$ cat config.mk
export PLATFORM = ihp-sg13g2
export DESIGN_NAME = intersection_scheduler_flat
export DESIGN_NICKNAME = d
export VERILOG_FILES = /design/src/rtl/traffic_pkg.sv /design/src/rtl/intersection_scheduler_if.sv /design/src/rtl/phase_timer.sv /design/src/rtl/intersection_scheduler.sv /design/src/flat_wrapper.sv
export SDC_FILE = /design/constraint.sdc
export NUM_CORES = 1
export LEC_CHECK = 0
export BUFFER_PORTS_ARGS = -buffer_cell sg13g2_buf_2
export CAP_MARGIN = 20
export CELL_PAD_IN_SITES_DETAIL_PLACEMENT = 1
export CELL_PAD_IN_SITES_GLOBAL_PLACEMENT = 1
export CORE_MARGIN = 24
export CORE_UTILIZATION = 25
export CTS_BUF_LIST = sg13g2_buf_8
export CTS_CLUSTER_DIAMETER = 200
export CTS_CLUSTER_SIZE = 6
export DETAILED_ROUTE_END_ITERATION = 8
export MAX_ROUTING_LAYER = Metal4
export PLACE_DENSITY = 0.56
export SLEW_MARGIN = 20
export SYNTH_ARGS = -nofsm -noshare
export SYNTH_HDL_FRONTEND = slang
export SYNTH_SLANG_ARGS = --single-unit
$ cat constraint.sdc
create_clock -name clk -period 1.4 [get_ports clk]
set_input_delay 0.14 -clock clk [delete_from_list [all_inputs] [get_ports clk]]
set_output_delay 0.14 -clock clk [all_outputs]
set_load 0.1 [all_outputs]
$ cat src/rtl/traffic_pkg.sv
// rtl/traffic_pkg.sv - shared types and phase decode for the intersection scheduler
package traffic_pkg;

  typedef enum logic [1:0] {
    RED    = 2'd0,
    YELLOW = 2'd1,
    GREEN  = 2'd2
  } signal_t;

  typedef enum logic [2:0] {
    HWY_GREEN    = 3'd0,
    HWY_YELLOW   = 3'd1,
    ALL_RED1     = 3'd2,
    CNTRY_GREEN  = 3'd3,
    CNTRY_YELLOW = 3'd4,
    ALL_RED2     = 3'd5,
    PED_WALK     = 3'd6
  } phase_t;

  typedef struct packed {
    signal_t hwy;
    signal_t cntry;
    logic    walk;
  } heads_t;

  // Moore decode of the phase register; anything unrecognised shows all red.
  function automatic heads_t decode_phase(input logic [2:0] ph);
    heads_t h;
    h.hwy   = RED;
    h.cntry = RED;
    h.walk  = 1'b0;
    case (ph)
      3'd0:    h.hwy   = GREEN;
      3'd1:    h.hwy   = YELLOW;
      3'd3:    h.cntry = GREEN;
      3'd4:    h.cntry = YELLOW;
      3'd6:    h.walk  = 1'b1;
      default: ;
    endcase
    return h;
  endfunction

endpackage

$ cat src/rtl/intersection_scheduler_if.sv
// rtl/intersection_scheduler_if.sv - sensor inputs and signal-head outputs of the scheduler
interface intersection_scheduler_if #(
  parameter int CNT_W = 8
);
  logic             cntry_car;
  logic             ped_req;
  logic [1:0]       hwy_signal;
  logic [1:0]       cntry_road_signal;
  logic             ped_walk;
  logic             ped_pending;
  logic [2:0]       phase_out;
  logic [CNT_W-1:0] timer_out;

  // Drives the sensors and observes the heads (environment side).
  modport master (
    output cntry_car, ped_req,
    input  hwy_signal, cntry_road_signal, ped_walk, ped_pending, phase_out, timer_out
  );

  // The scheduler itself.
  modport slave (
    input  cntry_car, ped_req,
    output hwy_signal, cntry_road_signal, ped_walk, ped_pending, phase_out, timer_out
  );
endinterface

$ cat src/rtl/phase_timer.sv
// rtl/phase_timer.sv - loadable saturating down-counter for phase dwell times
module phase_timer #(
  parameter int               CNT_W     = 8,
  parameter logic [CNT_W-1:0] RESET_VAL = '0
) (
  input  logic             clk,
  input  logic             reset_n,
  input  logic             load,
  input  logic [CNT_W-1:0] load_val,
  output logic             expired,
  output logic [CNT_W-1:0] count
);

  // Load on phase entry, otherwise count down and stick at zero.
  always_ff @(posedge clk or negedge reset_n) begin
    if (!reset_n) begin
      count <= RESET_VAL;
    end else if (load) begin
      count <= load_val;
    end else if (count != '0) begin
      count <= count - 1'b1;
    end
  end

  assign expired = (count == '0);

endmodule

$ cat src/rtl/intersection_scheduler.sv
// rtl/intersection_scheduler.sv - timed highway/country/pedestrian phase scheduler
module intersection_scheduler
  import traffic_pkg::*;
#(
  parameter int CNT_W           = 8,
  parameter int HWY_MIN_GREEN   = 20,
  parameter int YELLOW_TIME     = 4,
  parameter int ALL_RED_TIME    = 2,
  parameter int CNTRY_MAX_GREEN = 15,
  parameter int PED_WALK_TIME   = 10
) (
  input logic                      clk,
  input logic                      reset_n,
  intersection_scheduler_if.slave  bus
);

  localparam int MAX_DUR = (1 << CNT_W) - 1;

  // Every dwell must fit the timer and be at least one cycle.
  if (HWY_MIN_GREEN < 1 || HWY_MIN_GREEN > MAX_DUR) begin : g_bad_hwy
    $error("HWY_MIN_GREEN out of range");
  end
  if (YELLOW_TIME < 1 || YELLOW_TIME > MAX_DUR) begin : g_bad_yel
    $error("YELLOW_TIME out of range");
  end
  if (ALL_RED_TIME < 1 || ALL_RED_TIME > MAX_DUR) begin : g_bad_red
    $error("ALL_RED_TIME out of range");
  end
  if (CNTRY_MAX_GREEN < 1 || CNTRY_MAX_GREEN > MAX_DUR) begin : g_bad_cg
    $error("CNTRY_MAX_GREEN out of range");
  end
  if (PED_WALK_TIME < 1 || PED_WALK_TIME > MAX_DUR) begin : g_bad_walk
    $error("PED_WALK_TIME out of range");
  end

  // Timer load values are duration-1 so a phase lasts exactly its duration.
  localparam logic [CNT_W-1:0] HWY_LOAD   = CNT_W'(HWY_MIN_GREEN - 1);
  localparam logic [CNT_W-1:0] YEL_LOAD   = CNT_W'(YELLOW_TIME - 1);
  localparam logic [CNT_W-1:0] RED_LOAD   = CNT_W'(ALL_RED_TIME - 1);
  localparam logic [CNT_W-1:0] CGRN_LOAD  = CNT_W'(CNTRY_MAX_GREEN - 1);
  localparam logic [CNT_W-1:0] WALK_LOAD  = CNT_W'(PED_WALK_TIME - 1);

  phase_t           phase_q;
  phase_t           phase_d;
  logic             ped_pending_q;
  logic             expired;
  logic             load;
  logic [CNT_W-1:0] load_val;
  logic [CNT_W-1:0] count;
  heads_t           heads;

  phase_timer #(
    .CNT_W     (CNT_W),
    .RESET_VAL (HWY_LOAD)
  ) u_timer (
    .clk      (clk),
    .reset_n  (reset_n),
    .load     (load),
    .load_val (load_val),
    .expired  (expired),
    .count    (count)
  );

  // Phase register; reset always lands in highway green.
  always_ff @(posedge clk or negedge reset_n) begin
    if (!reset_n) begin
      phase_q <= HWY_GREEN;
    end else begin
      phase_q <= phase_d;
    end
  end

  // Next-phase selection; pedestrian beats country car at the first all-red.
  always_comb begin
    phase_d = phase_q;
    case (phase_q)
      HWY_GREEN:    if (expired && (bus.cntry_car || ped_pending_q)) phase_d = HWY_YELLOW;
      HWY_YELLOW:   if (expired) phase_d = ALL_RED1;
      ALL_RED1: begin
        if (expired) begin
          if (ped_pending_q)      phase_d = PED_WALK;
          else if (bus.cntry_car) phase_d = CNTRY_GREEN;
          else                    phase_d = HWY_GREEN;
        end
      end
      CNTRY_GREEN:  if (!bus.cntry_car || expired) phase_d = CNTRY_YELLOW;
      CNTRY_YELLOW: if (expired) phase_d = ALL_RED2;
      PED_WALK:     if (expired) phase_d = ALL_RED2;
      ALL_RED2:     if (expired) phase_d = HWY_GREEN;
      default:      phase_d = ALL_RED2;
    endcase
  end

  // Reload the dwell timer whenever a new phase is entered.
  always_comb begin
    load     = (phase_d != phase_q);
    load_val = RED_LOAD;
    case (phase_d)
      HWY_GREEN:                load_val = HWY_LOAD;
      HWY_YELLOW, CNTRY_YELLOW: load_val = YEL_LOAD;
      CNTRY_GREEN:              load_val = CGRN_LOAD;
      PED_WALK:                 load_val = WALK_LOAD;
      default:                  load_val = RED_LOAD;
    endcase
  end

  // Pedestrian latch: entering the walk clears it even if the button is held.
  always_ff @(posedge clk or negedge reset_n) begin
    if (!reset_n) begin
      ped_pending_q <= 1'b0;
    end else if (phase_d == PED_WALK && phase_q != PED_WALK) begin
      ped_pending_q <= 1'b0;
    end else if (bus.ped_req && phase_q != PED_WALK) begin
      ped_pending_q <= 1'b1;
    end
  end

  assign heads                 = decode_phase(phase_q);
  assign bus.hwy_signal        = heads.hwy;
  assign bus.cntry_road_signal = heads.cntry;
  assign bus.ped_walk          = heads.walk;
  assign bus.ped_pending       = ped_pending_q;
  assign bus.phase_out         = phase_q;
  assign bus.timer_out         = count;

endmodule

$ cat src/flat_wrapper.sv
// flat-port wrapper written by rule: the top's interface ports become plain ports
module intersection_scheduler_flat import traffic_pkg::*;
#(
  parameter int CNT_W           = 8,
  parameter int HWY_MIN_GREEN   = 20,
  parameter int YELLOW_TIME     = 4,
  parameter int ALL_RED_TIME    = 2,
  parameter int CNTRY_MAX_GREEN = 15,
  parameter int PED_WALK_TIME   = 10
)
  (clk, reset_n, bus_cntry_car, bus_ped_req, bus_hwy_signal, bus_cntry_road_signal, bus_ped_walk, bus_ped_pending, bus_phase_out, bus_timer_out);
  intersection_scheduler_if #(.CNT_W(CNT_W)) bus_i ();
  input logic clk;
  input logic reset_n;
  input wire logic [$bits(bus_i.cntry_car)-1:0] bus_cntry_car;
  input wire logic [$bits(bus_i.ped_req)-1:0] bus_ped_req;
  output wire logic [$bits(bus_i.hwy_signal)-1:0] bus_hwy_signal;
  output wire logic [$bits(bus_i.cntry_road_signal)-1:0] bus_cntry_road_signal;
  output wire logic [$bits(bus_i.ped_walk)-1:0] bus_ped_walk;
  output wire logic [$bits(bus_i.ped_pending)-1:0] bus_ped_pending;
  output wire logic [$bits(bus_i.phase_out)-1:0] bus_phase_out;
  output wire logic [$bits(bus_i.timer_out)-1:0] bus_timer_out;
  assign bus_i.cntry_car = bus_cntry_car;
  assign bus_i.ped_req = bus_ped_req;
  assign bus_hwy_signal = bus_i.hwy_signal;
  assign bus_cntry_road_signal = bus_i.cntry_road_signal;
  assign bus_ped_walk = bus_i.ped_walk;
  assign bus_ped_pending = bus_i.ped_pending;
  assign bus_phase_out = bus_i.phase_out;
  assign bus_timer_out = bus_i.timer_out;
  intersection_scheduler #(.CNT_W(CNT_W), .HWY_MIN_GREEN(HWY_MIN_GREEN), .YELLOW_TIME(YELLOW_TIME), .ALL_RED_TIME(ALL_RED_TIME), .CNTRY_MAX_GREEN(CNTRY_MAX_GREEN), .PED_WALK_TIME(PED_WALK_TIME)) u_core (.clk(clk), .reset_n(reset_n), .bus(bus_i));
endmodule
==> results of run 1 <==
## through the flow
step           total power (W)  setup slack, ns  TNS [ns]  std cells
6_report              0.000687            0.174         0        142
5_1_grt               0.000707           0.0372         0        142
4_1_cts               0.000693            0.172         0        142
3_5_place_dp          0.000448            0.190         0        138
3_3_place_gp          0.000448            0.219         0        138
2_1_floorplan         0.000440           -0.217    -0.517        112
## power breakdown
part,switching [W],internal [W]
clock,0.0000818,0.000160
combinational,0.00000631,0.00000273
sequential,0.000000000000000000108,0.000436
total,0.0000881,0.000598
## routing by layer
layer | global-route usage, % | vias up
Metal5 | - | -
Metal4 | 0 | 0
Metal3 | 5.86 | 9
Metal2 | 7.76 | 402
Metal1 | - | 456
## flip-flops by register name, summed over array words and instances, names as in the netlist
name,count
u_core.bus.ped_pending,1
u_core.bus.phase_out,3
u_core.u_timer.count,8
## worst max-delay path: stages (launching register included)
cell and delay [ns]:
dfrbpq_1 0.22, nor4_2 0.21, and3_1 0.25, buf_1 0.14, o21ai_1 0.10, a22oi_1 0.12, a22oi_1 0.07
## cell families (layout without fill, tap and decap cells)
logic type	Yosys count	after routing	synth area share (%)
and+or+nand+nor	56	56	32.3
AOI/OAI and AO/OA	26	26	17.1
buffers and inverters	13	43	6.09
DFF	12	12	38.7
muxes	4	4	4.89
xor gates and xnor gates	1	1	0.955
## placed cells by master, fill, tap and decap left out, types with 2 or more instances in the layout
cell,count
a21oi_1,7
a221oi_1,2
a22oi_1,5
and2_1,5
buf_1,10
buf_2,20
buf_8,3
dfrbpq_1,11
inv_1,10
mux2_1,3
nand2_1,6
nand2b_1,4
nor2_1,21
nor3_1,4
nor3_2,2
o21ai_1,11
or2_1,4
## Yosys cell counts (3+ instances only)
cell type,instances,share of area [%]
a22oi_1,5,3.6
and2_1,5,3.0
inv_1,9,3.2
nor2_1,22,11
or2_1,4,2.4
dfrbpq_1,12,39
o21ai_1,11,6.6
nand2_1,6,2.9
mux2_1,3,3.6
nand2b_1,4,2.4
a21oi_1,7,4.2
nor3_1,6,3.6
## final timing paths
kind / slack [ns] / endpoint / cells after the start / startpoint
worst max-delay path: 0.17 / u_core.u_timer.count[3] / 6 / u_core.u_timer.count[6]
worst min-delay path: 0.22 / u_core.bus.phase_out[1] / 1 / reset_n
worst max register to register: 0.17 / u_core.u_timer.count[3] / 6 / u_core.u_timer.count[6]
worst min register to register: 0.33 / u_core.u_timer.count[7] / 2 / u_core.u_timer.count[7]
max in group asynchronous: 0.88 / u_core.u_timer.count[4] / 2 / reset_n
min in group clk: 0.26 / u_core.bus.ped_pending / 3 / bus_ped_req
## area by class of cell
class                   instances  area, um2
clock buffers                   3       70.8
multi-input cells              87        858
flip-flops and latches         12        590
clock inverters                 1       5.44
inverters                       9       49.0
fillers                       431       3760
repair buffers                 30        254
==> results.py, run 1 <==
metrics = {
    "floorplanning": {
        "nWellTaps": 0,
        "die_h_um": 126,
        "die_x_um": 126,
        "coreArea_mm2": 0.00558,
        "initial_core_util_pct": 27.2,
        "num_rows": 19,
        "dieArea_mm2": 0.0159,
        "io_pins": 21,
    },
    "outcome": {
        "status": "finished clean",
    },
    "grt": {
        "antenna_found_initial": 0,
        "grt_pass1_vias": 956,
        "grt_remaining_overflow": 0,
        "grt_pass1_wl_mm": 6.05,
        "grt_max_degree": 9,
        "grt.total_usage_pct": 4.66,
    },
    "placement": {
        "gp_congestion": 0.593,
        "port_buffers": 20,
        "dpl_cell_area_mm2": 0.00175,
        "dp_hpwl_mm": 3.02,
    },
    "synthesis": {
        "syn_area_mm2": 0.00152,
        "synth.avg_cell_area_um2": 13.6,
        "synth-seq-cells": 12,
        "yosys_warnings": 1,
        "synthesis.nets": 116,
        "synthCells": 112,
        "ys_types": 27,
        "synth_flop_cell": "dfrbpq_1",
        "ys_seq_area_share_pct": 38.7,
    },
    "timing": {
        "hold_slack_ns": 0.219,
        "drv_fanout": 0,
        "fin_skew_ns": 0.00232,
        "setup_viol": 0,
        "max_slew_margin_pct": 90.8,
        "tightest_slew_ns": 0.231,
        "min_period_ns": 1.23,
        "final_max_slew_viol_count": 0,
        "min_period_over_period_pct": 87.6,
        "rsz0062_at_grt": "no",
        "max_clock_freq_mhz": 816,
        "hold_viol_final": 0,
    },
    "critical_path": {
        "crit_type": "reg -> reg",
        "cp_data_required_time_ns": 1.40,
        "cp-end-kind": "register",
        "arrival_ns": 1.23,
        "critPathMaxFanout": 7,
        "crit_path_start_kind": "register",
    },
    "pwr": {
        "p_leak_nw": 228,
        "irDropWorstVdd_mv": 2.64,
        "power_density_mw_per_mm2": 376,
    },
    "drt": {
        "wl_metal3_mm": 1.77,
        "wl_metal2_mm": 1.82,
        "ant_nets": 0,
        "wl_mm": 3.63,
        "route.detailed.drc": 0,
        "highest_layer": "Metal4",
        "wl_per_cell_um": 25.6,
        "wl_metal4_um": 40,
        "first_pass_iters": 4,
        "vias": 867,
        "viasPerCell": 6.11,
        "drt_iter0_drc": 70,
    },
    "clocking": {
        "clk_latency_ns": 0.13,
        "htree_levels": 1,
        "cts_resized": 0,
        "cts.sinks": 12,
        "cts_setup_buffers": 0,
        "cts_tree": "built",
        "numCtsBuffers": 3,
        "root_buffer": "buf_8",
        "clock_path_buffers": 2,
        "ctsHoldBuffers": 0,
        "clk_pin_slew_ns": 0.03,
    },
    "flow_run": {
        "max-cap-violations": 0,
    },
    "cells_and_area": {
        "drive_gt1_share_pct": 21.8,
        "fin_area_mm2": 0.00183,
        "area_delta_synth_final_pct": 20.2,
        "diodes": 0,
        "post-route-util_pct": 32.7,
        "nNetsFinal": 147,
    },
    "worst_hold_path": {
        "hold_class": "in -> async",
    },
}
(Power assumes the default switching activity.)
==> inputs of run 2 (changes only) <==
- clock period: 1.4 -> 1.2 ns (I/O delays scaled with it)
==> results.py, run 2 (synthesis results as in run 1) <==
metrics = {
    "outcome": {
        "status": "finished clean",
    },
    "clocking": {
        "ctsHoldBuffers": 0,
        "numCtsBuffers": 3,
        "cts.sinks": 12,
        "htree_levels": 1,
        "clk_latency_ns": 0.13,
        "cts_tree": "built",
        "clock_path_buffers": 2,
        "root_buffer": "buf_8",
        "clk_pin_slew_ns": 0.03,
    },
    "cells_and_area": {
        "regArea_um2": 602,
        "mostFrequentLayoutCells": "19 x nor2_1, 19 x buf_2, 16 x buf_1",
        "area_delta_synth_final_pct": 31.3,
        "largest_register_ffs": 8,
        "n_fill_cell": 419,
        "post-route-util_pct": 35.7,
        "drive_gt1_share_pct": 30.2,
        "nNetsFinal": 155,
        "diodes": 0,
        "top_register": "u_core.u_timer.count",
        "multiInputGateArea_um2": 869,
    },
    "drt": {
        "first_pass_iters": 4,
        "highest_layer": "Metal4",
        "route.detailed.drc": 0,
        "wl_metal2_mm": 2.01,
        "vias": 902,
        "wl_per_cell_um": 25.6,
        "ant_nets": 0,
        "wl_mm": 3.82,
        "wl_metal3_mm": 1.78,
        "drt_iter0_drc": 59,
        "wl_metal4_um": 36,
        "viasPerCell": 6.05,
    },
    "floorplanning": {
        "die_x_um": 126,
        "io_pins": 21,
        "coreArea_mm2": 0.00558,
        "num_rows": 19,
        "initial_core_util_pct": 27.2,
        "nWellTaps": 0,
        "die_h_um": 126,
        "dieArea_mm2": 0.0159,
    },
    "timing": {
        "hold_slack_ns": 0.198,
        "layout_setup_ws_ns": 0.0523,
        "max_slew_margin_pct": 90.5,
        "hold_viol_final": 0,
        "min_period_over_period_pct": 95.6,
        "drv_fanout": 0,
        "tightest_slew_ns": 0.238,
        "setup_viol": 0,
        "rsz0062_at_grt": "yes",
        "max_clock_freq_mhz": 871,
        "final_max_slew_viol_count": 0,
        "fin_skew_ns": 0.00239,
        "min_period_ns": 1.15,
        "setup_tns_ns": 0,
    },
    "critical_path": {
        "cpPeakStageDelay_ns": 0.24,
        "critPathBufInv": 1,
        "cp_slowest_cell": "and3_2",
        "cpMostUsedCell": "a22oi_1",
        "cp-end-kind": "register",
        "crit_type": "reg -> reg",
        "crit_path_start_kind": "register",
        "critPathMaxFanout": 8,
        "crit_chain": "nor4_2, and3_2, buf_2, nand2b_1, a22oi_1, a22oi_1",
        "path_delay_family": "simple AND/OR/NAND/NOR gates",
        "cp_data_required_time_ns": 1.20,
        "arrival_ns": 1.15,
    },
    "pwr": {
        "total_power_w": 0.000796,
        "p_leak_nw": 221,
        "power_density_mw_per_mm2": 399,
        "irDropWorstVdd_mv": 3.50,
    },
    "placement": {
        "dp_hpwl_mm": 3.08,
        "pre_cts_ws_ns": 0.0109,
        "port_buffers": 20,
        "gp_congestion": 0.608,
    },
    "grt": {
        "antenna_found_initial": 0,
        "grt_pass1_vias": 974,
        "grt_remaining_overflow": 0,
        "grt_max_degree": 9,
        "grt_pass1_wl_mm": 6.24,
        "grt.total_usage_pct": 4.85,
    },
    "worst_hold_path": {
        "hold_class": "in -> async",
    },
    "flow_run": {
        "max-cap-violations": 0,
    },
}
## run 2: final timing paths
kind                                               from  cells past startpoint                 endpoint  slack [ns]
max in group asynchronous                       reset_n                      2  u_core.u_timer.count[4]        0.70
worst max-delay path            u_core.u_timer.count[2]                      6  u_core.u_timer.count[3]        0.05
min in group clk                            bus_ped_req                      3   u_core.bus.ped_pending        0.24
worst min-delay path                            reset_n                      1  u_core.bus.phase_out[2]        0.20
worst min register to register  u_core.u_timer.count[7]                      2  u_core.u_timer.count[7]        0.33
worst max register to register  u_core.u_timer.count[2]                      6  u_core.u_timer.count[3]        0.05
## run 2: repair_timing
item,4_1_cts,5_1_grt
hold endpoints to repair,0,0
setup buffers,0,4
resized for setup,0,3
endpoints found under the setup margin,0,10
## run 2: layer usage
layer   global-route usage [%]  vias up
Metal2                    8.64      423
Metal5                       -        -
Metal1                       -      471
Metal4                       0        0
Metal3                    5.66        8
## run 2: per-stage QoR
step | instances | cell area [um2]
final | 149 | 2000
after global routing | 149 | 2000
after detailed placement | 142 | 1890
after global placement | 142 | 1890
after floorplan | 112 | 1570
after CTS | 145 | 1960
## run 2: power breakdown
part           internal (W)              switching, W
Clock              0.000184                 0.0000907
Sequential         0.000510  0.0000000000000000000665
Combinational    0.00000318                0.00000750
Total              0.000697                 0.0000981
## run 2: final cells by class
cell class / instances / share of cell area [%]
clock buffer: 3 / 3.55
sequential: 12 / 30.2
inverter: 9 / 2.55
timing repair buffer: 38 / 20.2
multi-input combinational: 87 / 43.5
==> inputs of run 3 (changes only) <==
- ABC_CLOCK_PERIOD_IN_PS: unset -> 1200
- CELL_PAD_IN_SITES_DETAIL_PLACEMENT: 1 -> unset
- CELL_PAD_IN_SITES_GLOBAL_PLACEMENT: 1 -> unset
- PLACE_DENSITY: 0.56 -> 0.49
==> results.py, run 3 (synthesis results as in run 1) <==
metrics = {
    "timing": {
        "setup_tns_ns": 0,
        "setup_viol": 0,
        "hold_viol_final": 0,
        "rsz0062_at_grt": "yes",
        "hold_slack_ns": 0.204,
        "max_clock_freq_mhz": 875,
        "layout_setup_ws_ns": 0.0573,
        "tightest_slew_ns": 0.235,
        "final_max_slew_viol_count": 0,
        "fin_skew_ns": 0.00129,
        "min_period_ns": 1.14,
        "drv_fanout": 0,
        "min_period_over_period_pct": 95.2,
        "max_slew_margin_pct": 90.6,
    },
    "grt": {
        "antenna_found_initial": 0,
        "grt-busiest-layer": "Metal2",
        "grt_max_degree": 9,
        "grt.total_usage_pct": 4.30,
        "grt.metal3_usage_pct": 5.39,
        "grt_pass1_wl_mm": 5.52,
        "grt_remaining_overflow": 0,
        "grtUsagemetal4_pct": 0,
        "grt_pass1_vias": 909,
        "grtUsagemetal2_pct": 7.18,
    },
    "floorplanning": {
        "nWellTaps": 0,
        "die_x_um": 126,
        "coreArea_mm2": 0.00558,
        "initial_core_util_pct": 27.2,
        "die_h_um": 126,
        "dieArea_mm2": 0.0159,
        "num_rows": 19,
        "io_pins": 21,
    },
    "outcome": {
        "status": "finished clean",
    },
    "critical_path": {
        "critPathMaxFanout": 6,
        "crit_path_start_kind": "register",
        "reg2reg_from": "u_core.u_timer.count[2]",
        "cp-end-kind": "register",
        "cp_data_required_time_ns": 1.21,
        "rrSetupSlack_ns": 0.06,
        "regToRegEndpoint": "u_core.u_timer.count[1]",
        "rr_worst_depth": 6,
        "crit_type": "reg -> reg",
        "cp-startpoint": "u_core.u_timer.count[2]",
        "crit_end": "u_core.u_timer.count[1]",
        "arrival_ns": 1.15,
    },
    "clocking": {
        "clk_latency_ns": 0.13,
        "htree_levels": 1,
        "clock_path_buffers": 2,
        "cts.sinks": 12,
        "ctsHoldBuffers": 0,
        "cts_tree": "built",
        "root_buffer": "buf_8",
        "numCtsBuffers": 3,
        "clk_pin_slew_ns": 0.03,
    },
    "cells_and_area": {
        "top_register": "u_core.u_timer.count",
        "mostFrequentLayoutCells": "21 x buf_2, 18 x nor2_1, 14 x buf_1",
        "area_delta_synth_final_pct": 32.7,
        "layout_commonest_cell": "buf_2",
        "drive_gt1_share_pct": 32.9,
        "diodes": 0,
        "nNetsFinal": 155,
        "n_fill_cell": 383,
        "post-route-util_pct": 36.1,
        "regArea_um2": 602,
        "multiInputGateArea_um2": 887,
        "largest_register_ffs": 8,
    },
    "drt": {
        "wl_mm": 3.49,
        "viasPerCell": 5.89,
        "first_pass_iters": 4,
        "wl_per_cell_um": 23.4,
        "drt_iter0_drc": 48,
        "route.detailed.drc": 0,
        "ant_nets": 0,
        "vias": 878,
        "wl_metal3_mm": 1.65,
        "wl_metal2_mm": 1.82,
        "wl_metal4_um": 24,
    },
    "pwr": {
        "switching_power_w": 0.0000974,
        "total_power_w": 0.000795,
        "p_seq_share_pct": 64.2,
        "internal_power_w": 0.000697,
        "p_leak_nw": 231,
        "power_switching_share_pct": 12.3,
        "irDropWorstVdd_mv": 2.46,
        "power_density_mw_per_mm2": 394,
        "power_frac_comb_pct": 1.3,
        "clockPowerShare_pct": 34.5,
    },
    "worst_hold_path": {
        "hold_class": "in -> async",
    },
    "placement": {
        "dp_hpwl_mm": 2.77,
        "port_buffers": 20,
        "gp_congestion": 0.617,
        "pre_cts_ws_ns": 0.0279,
    },
    "flow_run": {
        "max-cap-violations": 0,
    },
}
run 3: metal layers:
metal	up-vias	part of all wire, %
Metal5	-	0
Metal4	0	0.69
Metal3	6	47
Metal2	400	52
Metal1	472	-
run 3: worst min-delay path by stage:
stage	depth (start not counted)	from	endpoint
after global routing	1	reset_n	u_core.bus.phase_out[1]
after floorplan	0	reset_n	u_core.bus.ped_pending
after global placement	2	u_core.u_timer.count[7]	u_core.u_timer.count[7]
after CTS	1	reset_n	u_core.bus.phase_out[1]
after detailed placement	2	u_core.u_timer.count[7]	u_core.u_timer.count[7]
final	1	reset_n	u_core.bus.phase_out[0]
run 3: cell type report:
cell class | instances | share of cell area, %
multi-input combinational | 87 | 44.0
sequential | 12 | 29.9
timing repair buffer | 38 | 20.1
clock buffer | 3 | 3.51
inverter | 9 | 2.52
run 3: what timing repair did:
| action | 4_1_cts | 5_1_grt |
|---|---|---|
| endpoints found under the setup margin | 0 | 8 |
| resized for setup | 0 | 7 |
| endpoints found under the hold margin | 0 | 0 |
| setup buffers | 0 | 8 |
run 3: through the flow:
stage	cell area, um2	cells
after floorplan	1570	112
after global placement	1860	138
after detailed placement	1860	138
after CTS	1930	141
after global routing	2020	149
final	2020	149
run 3: power groups by stage:
stage                     registers [W]  clock network (W)     logic, W
after global placement         0.000514                  0    0.0000107
final                          0.000510           0.000274    0.0000104
after floorplan                0.000514                  0  0.000000377
after detailed placement       0.000514                  0    0.0000106
after global routing           0.000509           0.000298    0.0000117
after CTS                      0.000510           0.000283    0.0000107
run 3: critical path, stage by stage, from the launching register on:
cell and delay, ns:
dfrbpq_2 0.19, nor4_2 0.19, and3_2 0.23, buf_1 0.09
or2_1 0.09, nand2_2 0.09, mux2_1 0.15
